[config.mk]
export PLATFORM = asap7
export DESIGN_NAME = coffee_dispense_sched
export DESIGN_NICKNAME = d
export VERILOG_FILES = /design/src/rtl/coffee_pkg.sv /design/src/rtl/coffee_dispense_sched_rr_arbiter.sv /design/src/rtl/coffee_dispense_sched.sv
export SDC_FILE = /design/constraint.sdc
export NUM_CORES = 1
export LEC_CHECK = 0
export ABC_AREA = 1
export ABC_CLOCK_PERIOD_IN_PS = 1390
export BUFFER_PORTS_ARGS = -buffer_cell BUFx2_ASAP7_75t_R
export CORE_MARGIN = 2
export CORE_UTILIZATION = 50
export CORNER = WC
export DETAILED_ROUTE_END_ITERATION = 16
export PLACE_DENSITY = 0.73
export RECOVER_POWER = 100
export SLEW_MARGIN = 40
export SYNTH_ARGS = -nofsm -noshare
export SYNTH_HDL_FRONTEND = slang
export SYNTH_SLANG_ARGS = --single-unit
[constraint.sdc]
# times in ps, capacitances in fF
create_clock -name clk -period 1390 [get_ports clk]
set_clock_uncertainty 20 [all_clocks]
set_input_delay 278 -clock clk [delete_from_list [all_inputs] [get_ports clk]]
set_output_delay 278 -clock clk [all_outputs]
set_load 1 [all_outputs]
[src/rtl/coffee_pkg.sv]
// Shared types and defaults for the coffee dispenser sequencer.
//   sched_state_e : scheduler FSM states
//   drink_t       : drink code at the default width
//   DEF_*         : default parameter values used by coffee_dispense_sched
package coffee_pkg;

  localparam int DEF_DRINK_W      = 3;
  localparam int DEF_TIMEOUT_CYC  = 1000;
  localparam int DEF_COOLDOWN_CYC = 4;

  typedef enum logic [1:0] {
    IDLE  = 2'd0,
    START = 2'd1,
    WAIT  = 2'd2,
    COOL  = 2'd3
  } sched_state_e;

  typedef logic [DEF_DRINK_W-1:0] drink_t;

endpackage

[src/rtl/coffee_dispense_sched_rr_arbiter.sv]
// Combinational round-robin picker.
//   req_valid  in  N_REQ : pending requests
//   ptr        in  IW    : highest-priority index for this pick (must be < N_REQ)
//   grant_any  out 1     : at least one request pending
//   grant_idx  out IW    : index of the winner (0 when grant_any=0)
//   grant_oh   out N_REQ : one-hot winner (all zero when grant_any=0)
// Winner is the first set req_valid scanning ptr, ptr+1, ... modulo N_REQ.
module rr_arbiter
  import coffee_pkg::*;
#(
  parameter int N_REQ = 4,
  parameter int IW    = $clog2(N_REQ)
) (
  input  logic [N_REQ-1:0] req_valid,
  input  logic [IW-1:0]    ptr,
  output logic             grant_any,
  output logic [IW-1:0]    grant_idx,
  output logic [N_REQ-1:0] grant_oh
);

  // Candidate at scan offset gi is request (ptr + gi) mod N_REQ. One extra
  // bit on the sum keeps ptr + gi from wrapping before the modulo, which
  // matters when N_REQ is not a power of two.
  logic [IW-1:0]    cand_idx [N_REQ];
  logic [N_REQ-1:0] cand_vld;

  generate
    for (genvar gi = 0; gi < N_REQ; gi++) begin : g_cand
      logic [IW:0] sum;
      assign sum          = {1'b0, ptr} + (IW+1)'(gi);
      assign cand_idx[gi] = (sum >= (IW+1)'(N_REQ)) ? IW'(sum - (IW+1)'(N_REQ))
                                                    : sum[IW-1:0];
      assign cand_vld[gi] = req_valid[cand_idx[gi]];
    end
  endgenerate

  // Scan from the far end so the lowest offset (closest to ptr) wins.
  always_comb begin
    grant_any = |cand_vld;
    grant_idx = '0;
    for (int k = N_REQ - 1; k >= 0; k--) begin
      if (cand_vld[k]) begin
        grant_idx = cand_idx[k];
      end
    end
  end

  generate
    for (genvar gi = 0; gi < N_REQ; gi++) begin : g_oh
      assign grant_oh[gi] = grant_any && (grant_idx == IW'(gi));
    end
  endgenerate

endmodule

[src/rtl/coffee_dispense_sched.sv]
// Coffee dispenser sequencer: grants one order at a time round-robin,
// issues a one-cycle start plus drink code, waits for the dispenser's
// completion (with timeout), reports status and enforces a cooldown.
//   clk         in  1              : clock, rising edge
//   rst_n       in  1              : asynchronous active-low reset
//   req_valid   in  N_REQ          : per-front-end order pending
//   req_drink   in  N_REQ*DRINK_W  : per-front-end drink code, slice i = requester i
//   req_ready   out N_REQ          : one-hot pulse, order accepted
//   done_valid  out N_REQ          : one-hot pulse, order finished
//   done_err    out 1              : with done_valid, 1 = timeout abort
//   disp_start  out 1              : one-cycle dispense command
//   disp_drink  out DRINK_W        : drink code, held through WAIT
//   disp_done   in  1              : dispenser completion pulse
//   busy        out 1              : FSM not in IDLE
//   active_id   out clog2(N_REQ)   : current grant index
module coffee_dispense_sched
  import coffee_pkg::*;
#(
  parameter int N_REQ        = 4,
  parameter int DRINK_W      = DEF_DRINK_W,
  parameter int TIMEOUT_CYC  = DEF_TIMEOUT_CYC,
  parameter int COOLDOWN_CYC = DEF_COOLDOWN_CYC
) (
  input  logic                       clk,
  input  logic                       rst_n,
  input  logic [N_REQ-1:0]           req_valid,
  input  logic [N_REQ*DRINK_W-1:0]   req_drink,
  output logic [N_REQ-1:0]           req_ready,
  output logic [N_REQ-1:0]           done_valid,
  output logic                       done_err,
  output logic                       disp_start,
  output logic [DRINK_W-1:0]         disp_drink,
  input  logic                       disp_done,
  output logic                       busy,
  output logic [$clog2(N_REQ)-1:0]   active_id
);

  localparam int IW = $clog2(N_REQ);
  localparam int TW = $clog2(TIMEOUT_CYC + 1);
  localparam int CW = $clog2(COOLDOWN_CYC + 1);

  sched_state_e       state_reg, state_next;
  logic [IW-1:0]      ptr_reg, ptr_next;
  logic [IW-1:0]      active_id_reg, active_id_next;
  logic [DRINK_W-1:0] disp_drink_reg, disp_drink_next;
  logic [TW-1:0]      to_cnt_reg, to_cnt_next;
  logic [CW-1:0]      cool_cnt_reg, cool_cnt_next;
  logic [N_REQ-1:0]   req_ready_reg, req_ready_next;
  logic [N_REQ-1:0]   done_valid_reg, done_valid_next;
  logic               done_err_reg, done_err_next;
  logic               disp_start_reg, disp_start_next;

  logic               grant_any;
  logic [IW-1:0]      grant_idx;
  logic [N_REQ-1:0]   grant_oh;
  logic [N_REQ-1:0]   active_oh;
  logic [DRINK_W-1:0] drink_arr [N_REQ];

  rr_arbiter #(
    .N_REQ (N_REQ),
    .IW    (IW)
  ) u_arb (
    .req_valid (req_valid),
    .ptr       (ptr_reg),
    .grant_any (grant_any),
    .grant_idx (grant_idx),
    .grant_oh  (grant_oh)
  );

  generate
    for (genvar gi = 0; gi < N_REQ; gi++) begin : g_slice
      assign drink_arr[gi] = req_drink[gi*DRINK_W +: DRINK_W];
      assign active_oh[gi] = (active_id_reg == IW'(gi));
    end
  endgenerate

  always_ff @(posedge clk or negedge rst_n) begin
    if (!rst_n) begin
      state_reg      <= IDLE;
      ptr_reg        <= '0;
      active_id_reg  <= '0;
      disp_drink_reg <= '0;
      to_cnt_reg     <= '0;
      cool_cnt_reg   <= '0;
      req_ready_reg  <= '0;
      done_valid_reg <= '0;
      done_err_reg   <= 1'b0;
      disp_start_reg <= 1'b0;
    end else begin
      state_reg      <= state_next;
      ptr_reg        <= ptr_next;
      active_id_reg  <= active_id_next;
      disp_drink_reg <= disp_drink_next;
      to_cnt_reg     <= to_cnt_next;
      cool_cnt_reg   <= cool_cnt_next;
      req_ready_reg  <= req_ready_next;
      done_valid_reg <= done_valid_next;
      done_err_reg   <= done_err_next;
      disp_start_reg <= disp_start_next;
    end
  end

  // The timeout counter is zero during START and advances on every edge from
  // there, so it reads k in the k-th WAIT cycle. Aborting on the edge where it
  // reads TIMEOUT_CYC-1 places the error pulse TIMEOUT_CYC cycles after START.
  always_comb begin
    state_next      = state_reg;
    ptr_next        = ptr_reg;
    active_id_next  = active_id_reg;
    disp_drink_next = disp_drink_reg;
    to_cnt_next     = to_cnt_reg;
    cool_cnt_next   = cool_cnt_reg;
    req_ready_next  = '0;
    done_valid_next = '0;
    done_err_next   = 1'b0;
    disp_start_next = 1'b0;

    case (state_reg)
      IDLE: begin
        if (grant_any) begin
          active_id_next  = grant_idx;
          disp_drink_next = drink_arr[grant_idx];
          ptr_next        = (grant_idx == IW'(N_REQ - 1)) ? '0 : grant_idx + IW'(1);
          to_cnt_next     = '0;
          req_ready_next  = grant_oh;
          disp_start_next = 1'b1;
          state_next      = START;
        end
      end

      START: begin
        to_cnt_next = to_cnt_reg + TW'(1);
        state_next  = WAIT;
      end

      WAIT: begin
        // A completion in the final WAIT cycle beats the abort.
        if (disp_done) begin
          done_valid_next = active_oh;
          done_err_next   = 1'b0;
          cool_cnt_next   = '0;
          state_next      = COOL;
        end else if (to_cnt_reg == TW'(TIMEOUT_CYC - 1)) begin
          done_valid_next = active_oh;
          done_err_next   = 1'b1;
          cool_cnt_next   = '0;
          state_next      = COOL;
        end else begin
          to_cnt_next = to_cnt_reg + TW'(1);
        end
      end

      COOL: begin
        // disp_done is deliberately not looked at here: late callbacks vanish.
        if (cool_cnt_reg == CW'(COOLDOWN_CYC - 1)) begin
          state_next = IDLE;
        end else begin
          cool_cnt_next = cool_cnt_reg + CW'(1);
        end
      end

      default: begin
        state_next = IDLE;
      end
    endcase
  end

  assign req_ready  = req_ready_reg;
  assign done_valid = done_valid_reg;
  assign done_err   = done_err_reg;
  assign disp_start = disp_start_reg;
  assign disp_drink = disp_drink_reg;
  assign active_id  = active_id_reg;
  assign busy       = (state_reg != IDLE);

endmodule
==> results of run 1 <==
==> routing by layer <==
layer | up-vias | track usage [%] | share of wire [%]
M1 | 850 | - | -
M2 | 1107 | 11.3 | 42
M3 | 81 | 8.83 | 44
M4 | 21 | 2.01 | 8.3
M5 | 0 | 1.51 | 5.5
M6 | 0 | 0 | 0
M7 | - | 0 | 0
==> through the flow <==
| stage | hold WS [ps] | util [%] | area [um2] |
|---|---|---|---|
| 6_report | 61.3 | 62.0 | 36.7 |
| 5_1_grt | 64.7 | 62.0 | 36.7 |
| 4_1_cts | 62.8 | 62.6 | 37.0 |
| 3_5_place_dp | 63.7 | 61.2 | 36.2 |
| 3_3_place_gp | 61.0 | 60.9 | 36.1 |
| 2_1_floorplan | 57.9 | - | 32.7 |
==> final timing paths <==
check | from | cells after the start | end
setup / recovery | ptr_reg[0]$_DFFE_PN0P_ | 14 | to_cnt_reg[1]$_DFFE_PN0P_
hold / removal | cool_cnt_reg[2]$_DFFE_PN0P_ | 1 | cool_cnt_reg[2]$_DFFE_PN0P_
setup reg to reg | ptr_reg[0]$_DFFE_PN0P_ | 14 | to_cnt_reg[1]$_DFFE_PN0P_
hold reg to reg | cool_cnt_reg[2]$_DFFE_PN0P_ | 1 | cool_cnt_reg[2]$_DFFE_PN0P_
max in group asynchronous | rst_n | 1 | req_ready[3]$_DFF_PN0_
min in group asynchronous | rst_n | 1 | to_cnt_reg[1]$_DFFE_PN0P_
==> power breakdown <==
group          switching [W]  internal (W)
registers         0.00000610     0.0000258
clock network     0.00000706    0.00000688
logic              0.0000482     0.0000302
==> layout make-up <==
cell class              instances  area [um2]  area share [%]
clock buffers                   7       0.714            1.95
clock inverters                 1      0.0729           0.199
inverters                      48        2.11            5.76
multi-input cells             152        16.0            43.6
flip-flops and latches         32        12.1            33.0
well taps                      56        1.63            4.45
tie cells                      32        1.40            3.81
repair buffers                 36        2.62            7.15
==> layout by cell type, fill, tap and decap left out <==
cell and count:
XNOR2x2 1, AND2x2 10, OR3x1 3, AND4x1 6, BUFx2 41, OAI21x1 24, NAND2x1 22, INVx3 1
AOI21x1 15, NOR2x1 29, AOI211x1 2, BUFx8 2, AOI22x1 2, XOR2x2 6, XOR2x1 1, AND2x4 2
OA21x2 3, XNOR2x1 1, AND3x2 1, TIEHIx1 32, AO21x2 4, OR5x1 1, NAND2x2 3, DFFASRHQNx1 32
NOR2x2 1, AO21x1 8, INVx2 1, OA211x2 1, INVx1 47, AND3x1 6
==> cells by family (layout without fill, tap and decap cells) <==
group	count (synthesis)	count (layout)	share of synthesized area, %
buffers and inverters	54	92	9.67
and+or+nand+nor	84	84	25.3
xor gates and xnor gates	9	9	4.70
AOI/OAI and AO/OA	59	59	21.4
DFF	32	32	38.7
other	1	32	0.140
==> metrics.csv, run 1 <==
stage;metric;value;unit
run_status;outcome;finished, final reports clean;
worst_setup_path;cp-start-kind;register;
synth;yosysTopAreaCell;DFFASRHQNx1;
sta;min_period;776;ps
clock_tree;clockBufferDepth;2;
min_path;hp-class;reg2reg;
power_and_ir_drop;leakage;342;nW
sta;setup_tns;0;ps
worst_setup_path;criticalPathCategory;reg2reg;
floorplanning;die_area;142;um2
synth;syn_avg_cell_area;0.131;um2
synth;ys_types;33;
final_layout;final_cells;364;
final_layout;largest_register_ffs;10;
synth;yosys_register_bits;32;
clock_tree;cts-hold-fix-buffers;0;
synth;syn_inst;239;
power_and_ir_drop;powerDensity;3390;nW/um2
detailed_routing;drtPass1Iterations;3;
worst_setup_path;crit_family;buffers and inverters;
detailed_routing;vias_per_cell;5.66;
worst_setup_path;worstPathMaxFanout;11;
floorplanning;rows;28;
detailed_routing;wl_m4;44;um
synth;synth_area;31.3;um2
grt;grt_first_pass_wirelength;899;um
detailed_routing;drt_wl_total;527;um
placed_design;place_ws;629;ps
final_layout;fillCellCount;348;
grt;grt-ovfl-total;0;
grt;groute.usage.overall;4.82;%
worst_setup_path;crit_top_cell;INVx1;
clock_tree;cts_max_level;2;
grt;grt_max_degree;33;
final_layout;drive_gt1_share;25.0;%
clock_tree;cts_tree;built;
synth;async_reset_ff_share;100;%
floorplanning;ios;35;
clock_tree;cts-root-buf;BUFx2;
clock_tree;clk_latency;74;ps
worst_setup_path;cp-end-kind;register;
sta;setup_viol;0;
placed_design;portBuffers;34;
sta;worst_slack;614;ps
sta;finalHoldViolCount;0;
detailed_routing;ant_nets;0;
clock_tree;clkTransAtPathRegs;47;ps
worst_setup_path;path_cells;BUFx2 > BUFx2 > INVx1 > NAND2x2 > AND2x2 > AND2x2 > NAND2x1 > NOR2x1 > NOR2x1 > INVx1 > AO21x1 > INVx1 > NAND2x1 > OAI21x1;
power_and_ir_drop;power;0.000125;W
clock_tree;ctsResizeCount;0;
grt;grt_pass1_vias;2008;
final_layout;area_growth;17.1;%
clock_tree;cts_buffers;5;
placed_design;gp_congestion;0.556;
synth;yosys.area.top_type_share;38.7;%
sta;min_period_over_period;55.8;%
detailed_routing;vias;2059;
detailed_routing;wl_m2;222;um
floorplanning;start_util;53.0;%
floorplanning;die_w;11.9;um
worst_setup_path;crit_path_max_incr_delay;138;ps
run;max_cap_violations;0;
worst_setup_path;critical_path_required;1411;ps
sta;rsz0062_at_grt;false;
synth;synth_flop_cell;DFFASRHQNx1;
synth;synth_area_leaders;DFFASRHQNx1, OAI21x1, NOR2x1, INVx1, NAND2x1;
detailed_routing;drc;0;
clock_tree;cts.sinks;32;
detailed_routing;wire_per_inst;1.45;um
clock_tree;postCtsSetupBuffers;0;
synth;yosysMostFrequentCell;INVx1;
floorplanning;core;59.2;um2
worst_setup_path;cp.arrival;797;ps
final_layout;diodes;0;
worst_setup_path;ff2ff_setup_slack;614;ps
worst_setup_path;crit_slowest_cell;DFFASRHQNx1;
placed_design;detailed_place_hpwl;436;um
sta;max_freq;1.29;GHz
synth;yosysSeqAreaShare;38.7;%
sta;tightest_slew;209;ps
placed_design;dp.cells;356;
synth;synth.cells.most_frequent;INVx1, DFFASRHQNx1, NOR2x1;
detailed_routing;drt_iter0_drc;64;
sta;slew-limit-headroom;34.6;%
power_and_ir_drop;ir_drop;841;uV
synth;ys_warn_count;1;
detailed_routing;wl_m3;230;um
floorplanning;fp.dieH;11.9;um
sta;report.final.slew_viol_count;0;
worst_setup_path;critPathBufInv;5;
final_layout;final_nets;326;
No activity file was read; power rests on OpenSTA's default activity.
==> inputs of run 2 (changes only) <==
ABC_CLOCK_PERIOD_IN_PS = 650   (was 1390)
PLACE_DENSITY = 0.75   (was 0.73)
clock period = 650 ps   (was 1390 ps; I/O delays follow)
==> metrics.csv, run 2 (synthesis results as in run 1) <==
stage;metric;value;unit;change
run_status;outcome;finished, final reports clean;;unchanged
sta;tightest_slew;210;ps;was 209 ps
detailed_routing;wl_m2;206;um;was 222 um
final_layout;final_common_cell;INVx1;;unchanged
final_layout;multiInputGateArea;16.0;um2;unchanged
final_layout;final_nets;326;;unchanged
detailed_routing;ant_nets;0;;unchanged
worst_setup_path;cp.arrival;596;ps;was 797 ps
sta;finalHoldViolCount;0;;unchanged
power_and_ir_drop;seqPwrFrac;24.8;%;was 25.7%
final_layout;drive_gt1_share;25.0;%;unchanged
min_path;hp-class;reg2reg;;unchanged
power_and_ir_drop;power.share.clock;11.1;%;was 11.2%
worst_setup_path;rr_startpoint;ptr_reg[0]$_DFFE_PN0P_;;unchanged
detailed_routing;drt_iter0_drc;13;;was 64
grt;grt_pass1_vias;1910;;was 2,008
clock_tree;cts.sinks;32;;unchanged
clock_tree;ctsResizeCount;0;;unchanged
final_layout;largest_register_ffs;10;;unchanged
worst_setup_path;critical_path_required;674;ps;was 1411 ps
worst_setup_path;cp-start-kind;register;;unchanged
final_layout;area_growth;17.5;%;was 17.1%
clock_tree;cts_buffers;5;;unchanged
final_layout;final_cell_mix;INVx1, BUFx2, DFFASRHQNx1, TIEHIx1, NOR2x1;;unchanged
grt;grt_max_degree;33;;unchanged
min_path;hp-start;cool_cnt_reg[2]$_DFFE_PN0P_;;unchanged
clock_tree;clkTransAtPathRegs;48;ps;was 47 ps
detailed_routing;vias;2052;;was 2,059
final_layout;diodes;0;;unchanged
power_and_ir_drop;ir_drop;1840;uV;was 841 uV
detailed_routing;vias_per_cell;5.64;;was 5.66
floorplanning;die_area;142;um2;unchanged
floorplanning;ios;35;;unchanged
detailed_routing;dr.max_layer_used;M5;;unchanged
detailed_routing;wl_m4;43;um;was 44 um
grt;groute.usage.overall;4.54;%;was 4.82%
clock_tree;clockBufferDepth;2;;unchanged
sta;min_period;572;ps;was 776 ps
worst_setup_path;critical_path.startpoint;ptr_reg[0]$_DFFE_PN0P_;;unchanged
detailed_routing;wl_m3;230;um;unchanged
clock_tree;cts-hold-fix-buffers;0;;unchanged
floorplanning;die_w;11.9;um;unchanged
sta;setup_tns;0;ps;unchanged
clock_tree;cts-root-buf;BUFx2;;unchanged
clock_tree;cts_max_level;2;;unchanged
detailed_routing;drt_wl_total;509;um;was 527 um
sta;min_period_over_period;88.0;%;was 55.8%
sta;worst_slack;78.2;ps;was 614 ps
grt;grt_first_pass_wirelength;845;um;was 899 um
sta;report.final.slew_viol_count;0;;unchanged
worst_setup_path;criticalPathCategory;reg2reg;;unchanged
final_layout;fillCellCount;342;;was 348
sta;max_freq;1.75;GHz;was 1.29 GHz
power_and_ir_drop;p_switching;0.000133;W;was 0.0000613 W
worst_setup_path;worstPathMaxFanout;9;;was 11
placed_design;place_ws;95.0;ps;was 629 ps
power_and_ir_drop;powerDensity;7290;nW/um2;was 3390 nW/um2
detailed_routing;drtPass1Iterations;2;;was 3
clock_tree;clk_latency;75;ps;was 74 ps
power_and_ir_drop;leakage;347;nW;was 342 nW
sta;rsz0062_at_grt;false;;unchanged
power_and_ir_drop;combPwrFrac;64.1;%;was 63.1%
sta;setup_viol;0;;unchanged
floorplanning;rows;28;;unchanged
floorplanning;core;59.2;um2;unchanged
power_and_ir_drop;p_int;0.000136;W;was 0.0000629 W
placed_design;detailed_place_hpwl;431;um;was 436 um
power_and_ir_drop;p_sw_share;49.3;%;was 49.2%
placed_design;portBuffers;34;;unchanged
detailed_routing;drc;0;;unchanged
run;max_cap_violations;0;;unchanged
floorplanning;start_util;53.0;%;unchanged
worst_setup_path;cp-end-kind;register;;unchanged
sta;slew-limit-headroom;34.5;%;was 34.6%
clock_tree;postCtsSetupBuffers;0;;unchanged
grt;grt-ovfl-total;0;;unchanged
clock_tree;cts_tree;built;;unchanged
floorplanning;fp.dieH;11.9;um;unchanged
detailed_routing;wire_per_inst;1.40;um;was 1.45 um
placed_design;gp_congestion;0.545;;was 0.556
final_layout;ff_latch_area;12.1;um2;unchanged
==> run 2: cell type report <==
type | instances | share of cell area [%]
timing repair buffer | 36 | 7.12
clock inverter | 1 | 0.198
tie | 32 | 3.80
inverter | 48 | 6.09
tap | 56 | 4.43
sequential | 32 | 32.9
clock buffer | 7 | 1.94
multi-input combinational | 152 | 43.5
==> run 2: worst max-delay path, stage by stage (launching register included) <==
cell	delay, ps
DFFASRHQNx1	92
BUFx2	70
INVx11	24
NAND2x1	21
AND2x2	35
AND2x2	40
NAND2x1	35
NOR2x1	25
NOR2x1	17
INVx1	13
AO21x1	36
INVx1	63
NAND2x1	32
OAI21x1	17
==> run 2: worst paths after layout <==
kind                                               endpoint  slack (ps)  cells past startpoint
worst max-delay path              to_cnt_reg[5]$_DFFE_PN0P_          78                     13
max in group asynchronous            req_ready[0]$_DFF_PN0_         491                      1
min in group asynchronous         to_cnt_reg[1]$_DFFE_PN0P_          64                      1
worst max register to register    to_cnt_reg[5]$_DFFE_PN0P_          78                     13
worst min register to register  cool_cnt_reg[2]$_DFFE_PN0P_          59                      1
worst min-delay path            cool_cnt_reg[2]$_DFFE_PN0P_          59                      1
==> run 2: power by group through the flow <==
stage	Sequential [W]	Clock, W	Combinational, W
finish	0.0000666	0.0000299	0.000172
detailed placement	0.0000679	0	0.000175
floorplan	0.0000639	0	0.000160
global placement	0.0000677	0	0.000174
CTS	0.0000667	0.0000302	0.000176
global route	0.0000675	0.0000318	0.000183
==> run 2: through the flow <==
| stage | power, W | hold slack, ps | util (%) | instances | cell area [um2] |
|---|---|---|---|---|---|
| floorplan | 0.000224 | 57.9 | - | 270 | 32.7 |
| global placement | 0.000242 | 61.5 | 61.2 | 356 | 36.2 |
| detailed placement | 0.000243 | 61.7 | 61.2 | 356 | 36.2 |
| CTS | 0.000273 | 44.7 | 62.5 | 364 | 37.0 |
| global route | 0.000282 | 56.8 | 62.2 | 364 | 36.8 |
| finish | 0.000269 | 59.3 | 62.2 | 364 | 36.8 |
==> run 2: metal layers <==
metal | track usage, % | vias up
M1 | - | 850
M2 | 10.1 | 1104
M3 | 8.74 | 75
M4 | 1.92 | 23
M5 | 1.36 | 0
M6 | 0 | 0
M7 | 0 | -
==> inputs of run 3 (changes only) <==
--- a/config.mk
+++ b/config.mk
@@ -9,4 +9,5 @@
 export ABC_CLOCK_PERIOD_IN_PS = 650
 export BUFFER_PORTS_ARGS = -buffer_cell BUFx2_ASAP7_75t_R
+export CORE_ASPECT_RATIO = 0.7
 export CORE_MARGIN = 2
 export CORE_UTILIZATION = 50
--- a/constraint.sdc
+++ b/constraint.sdc
@@ -4,3 +4,3 @@
 set_input_delay 130 -clock clk [delete_from_list [all_inputs] [get_ports clk]]
 set_output_delay 130 -clock clk [all_outputs]
-set_load 1 [all_outputs]
+set_load 5 [all_outputs]
==> metrics.csv, run 3 (synthesis results as in run 1) <==
stage;metric;value;unit;change
placed_design;detailed_place_hpwl;463;um;was 431 um
worst_setup_path;ff2ff_setup_slack;61;ps;was 78 ps
sta;setup_viol;0;;unchanged
floorplanning;die_area;143;um2;was 142 um2
clock_tree;clockBufferDepth;2;;unchanged
detailed_routing;drt_wl_total;562;um;was 509 um
run_status;outcome;finished, final reports clean;;unchanged
sta;setup_tns;0;ps;unchanged
detailed_routing;drt_iter0_drc;29;;was 13
floorplanning;fp.dieH;10.6;um;was 11.9 um
floorplanning;core;58.3;um2;was 59.2 um2
detailed_routing;vias_per_cell;6.21;;was 5.64
worst_setup_path;crit_family;simple AND/OR/NAND/NOR gates;;unchanged
worst_setup_path;crit_top_cell;NAND2x1;;unchanged
clock_tree;clk_latency;76;ps;was 75 ps
final_layout;area_growth;16.4;%;was 17.5%
final_layout;final_area;36.5;um2;was 36.8 um2
clock_tree;cts-root-buf;BUFx2;;unchanged
worst_setup_path;critPathBufInv;4;;unchanged
detailed_routing;wire_per_inst;1.59;um;was 1.40 um
clock_tree;clkTransAtPathRegs;49;ps;was 48 ps
sta;tightest_slew;213;ps;was 210 ps
min_path;hold_end;done_err$_DFF_PN0_;;was cool_cnt_reg[2]$_DFFE_PN0P_
final_layout;final_util;62.5;%;was 62.2%
placed_design;place_ws;91.4;ps;was 95.0 ps
floorplanning;die_w;13.5;um;was 11.9 um
detailed_routing;drc;0;;unchanged
grt;grt_first_pass_wirelength;924;um;was 845 um
sta;slew-limit-headroom;33.5;%;was 34.5%
sta;min_period_over_period;90.6;%;was 88.0%
power_and_ir_drop;ir_drop;4130;uV;was 1840 uV
clock_tree;postCtsSetupBuffers;0;;unchanged
worst_setup_path;path_cells;BUFx2 > INVx11 > NAND2x1 > AND2x2 > AND2x2 > NAND2x1 > NOR2x1 > NOR2x1 > INVx1 > AO21x1 > INVx1 > NAND2x1 > OAI21x1;;unchanged
min_path;hp-class;in2reg;;was reg2reg
clock_tree;cts_buffers;5;;unchanged
sta;rsz0062_at_grt;false;;unchanged
clock_tree;cts-hold-fix-buffers;0;;unchanged
clock_tree;cts_tree;built;;unchanged
grt;grt-ovfl-total;0;;unchanged
worst_setup_path;cp.arrival;612;ps;was 596 ps
final_layout;final_common_cell;INVx1;;unchanged
power_and_ir_drop;powerDensity;7740;nW/um2;was 7290 nW/um2
sta;min_period;589;ps;was 572 ps
final_layout;diodes;0;;unchanged
final_layout;largest_register_ffs;10;;unchanged
placed_design;placed_area;35.9;um2;was 36.2 um2
placed_design;gp_congestion;0.557;;was 0.545
detailed_routing;wl_m4;67;um;was 43 um
floorplanning;ios;35;;unchanged
final_layout;drive_gt1_share;25.0;%;unchanged
detailed_routing;vias;2198;;was 2,052
min_path;hp-start;disp_done;;was cool_cnt_reg[2]$_DFFE_PN0P_
worst_setup_path;r2r_cells;13;;unchanged
run;max_cap_violations;0;;unchanged
worst_setup_path;criticalPathCategory;reg2reg;;unchanged
detailed_routing;wl_m3;242;um;was 230 um
detailed_routing;drtPass1Iterations;4;;was 2
worst_setup_path;critical_path_required;673;ps;was 674 ps
sta;report.final.slew_viol_count;0;;unchanged
min_path;min_path_cells;3;;was 1
worst_setup_path;cp-start-kind;register;;unchanged
sta;finalHoldViolCount;0;;unchanged
clock_tree;cts_max_level;2;;unchanged
worst_setup_path;r2r-end;to_cnt_reg[1]$_DFFE_PN0P_;;was to_cnt_reg[5]$_DFFE_PN0P_
grt;groute.usage.overall;4.91;%;was 4.54%
worst_setup_path;rr_startpoint;ptr_reg[0]$_DFFE_PN0P_;;unchanged
grt;grt_pass1_vias;1962;;was 1,910
placed_design;portBuffers;34;;unchanged
worst_setup_path;crit_path_max_incr_delay;93;ps;was 92 ps
floorplanning;rows;23;;was 28
final_layout;final_nets;326;;unchanged
final_layout;final_cell_mix;INVx1, BUFx2, DFFASRHQNx1, TIEHIx1, NOR2x1;;unchanged
clock_tree;ctsResizeCount;0;;unchanged
sta;max_freq;1.70;GHz;was 1.75 GHz
detailed_routing;wl_m2;230;um;was 206 um
worst_setup_path;cp-end-kind;register;;unchanged
floorplanning;start_util;53.7;%;was 53.0%
clock_tree;cts.sinks;32;;unchanged
worst_setup_path;worstPathMaxFanout;9;;unchanged
sta;worst_slack;60.9;ps;was 78.2 ps
grt;grt_max_degree;33;;unchanged
detailed_routing;ant_nets;0;;unchanged
worst_setup_path;crit_slowest_cell;DFFASRHQNx1;;unchanged
power_and_ir_drop;leakage;345;nW;was 347 nW
## run 3: layout make-up
class,instances,area (um2)
fillers,332,21.9
multi-input cells,152,16.0
flip-flops and latches,32,12.1
repair buffers,36,2.62
inverters,48,2.25
tie cells,32,1.40
well taps,46,1.34
clock buffers,7,0.642
clock inverters,1,0.0729
## run 3: metal layers
| layer | part of all wire [%] | track usage [%] | up-vias |
|---|---|---|---|
| M7 | 0 | 0 | - |
| M6 | 0 | 0 | 0 |
| M5 | 3.6 | 1.19 | 0 |
| M4 | 12 | 2.61 | 25 |
| M3 | 43 | 8.54 | 128 |
| M2 | 41 | 11.7 | 1193 |
| M1 | - | - | 852 |
## run 3: worst max path at each step
stage / start / cells past startpoint / endpoint
after floorplan: ptr_reg[0]$_DFFE_PN0P_ / 8 / ptr_reg[1]$_DFFE_PN0P_
after global placement: ptr_reg[0]$_DFFE_PN0P_ / 10 / ptr_reg[1]$_DFFE_PN0P_
after detailed placement: ptr_reg[0]$_DFFE_PN0P_ / 11 / ptr_reg[1]$_DFFE_PN0P_
after CTS: ptr_reg[0]$_DFFE_PN0P_ / 11 / ptr_reg[1]$_DFFE_PN0P_
after global routing: ptr_reg[0]$_DFFE_PN0P_ / 13 / to_cnt_reg[1]$_DFFE_PN0P_
final: ptr_reg[0]$_DFFE_PN0P_ / 13 / to_cnt_reg[1]$_DFFE_PN0P_
## run 3: worst register-to-register path: cells and delay by family, from the launching register on
kind                   cells  stage delay, ps
AO/OA/AOI/OAI              2              54
AND/OR/NAND/NOR            7             215
buffers and inverters      4             175
flip-flops                 1              93
## run 3: power breakdown
group	switching [W]	internal [W]
logic	0.000121	0.0000663
registers	0.0000115	0.0000551
clock network	0.0000152	0.0000128
total	0.000148	0.000134
## run 3: per-stage QoR
stage	total power (W)	hold slack, ps	instances
after floorplan	0.000236	57.9	270
after global placement	0.000255	62.2	346
after detailed placement	0.000258	62.6	346
after CTS	0.000285	45.2	354
after global routing	0.000295	54.4	354
final	0.000282	59.7	354
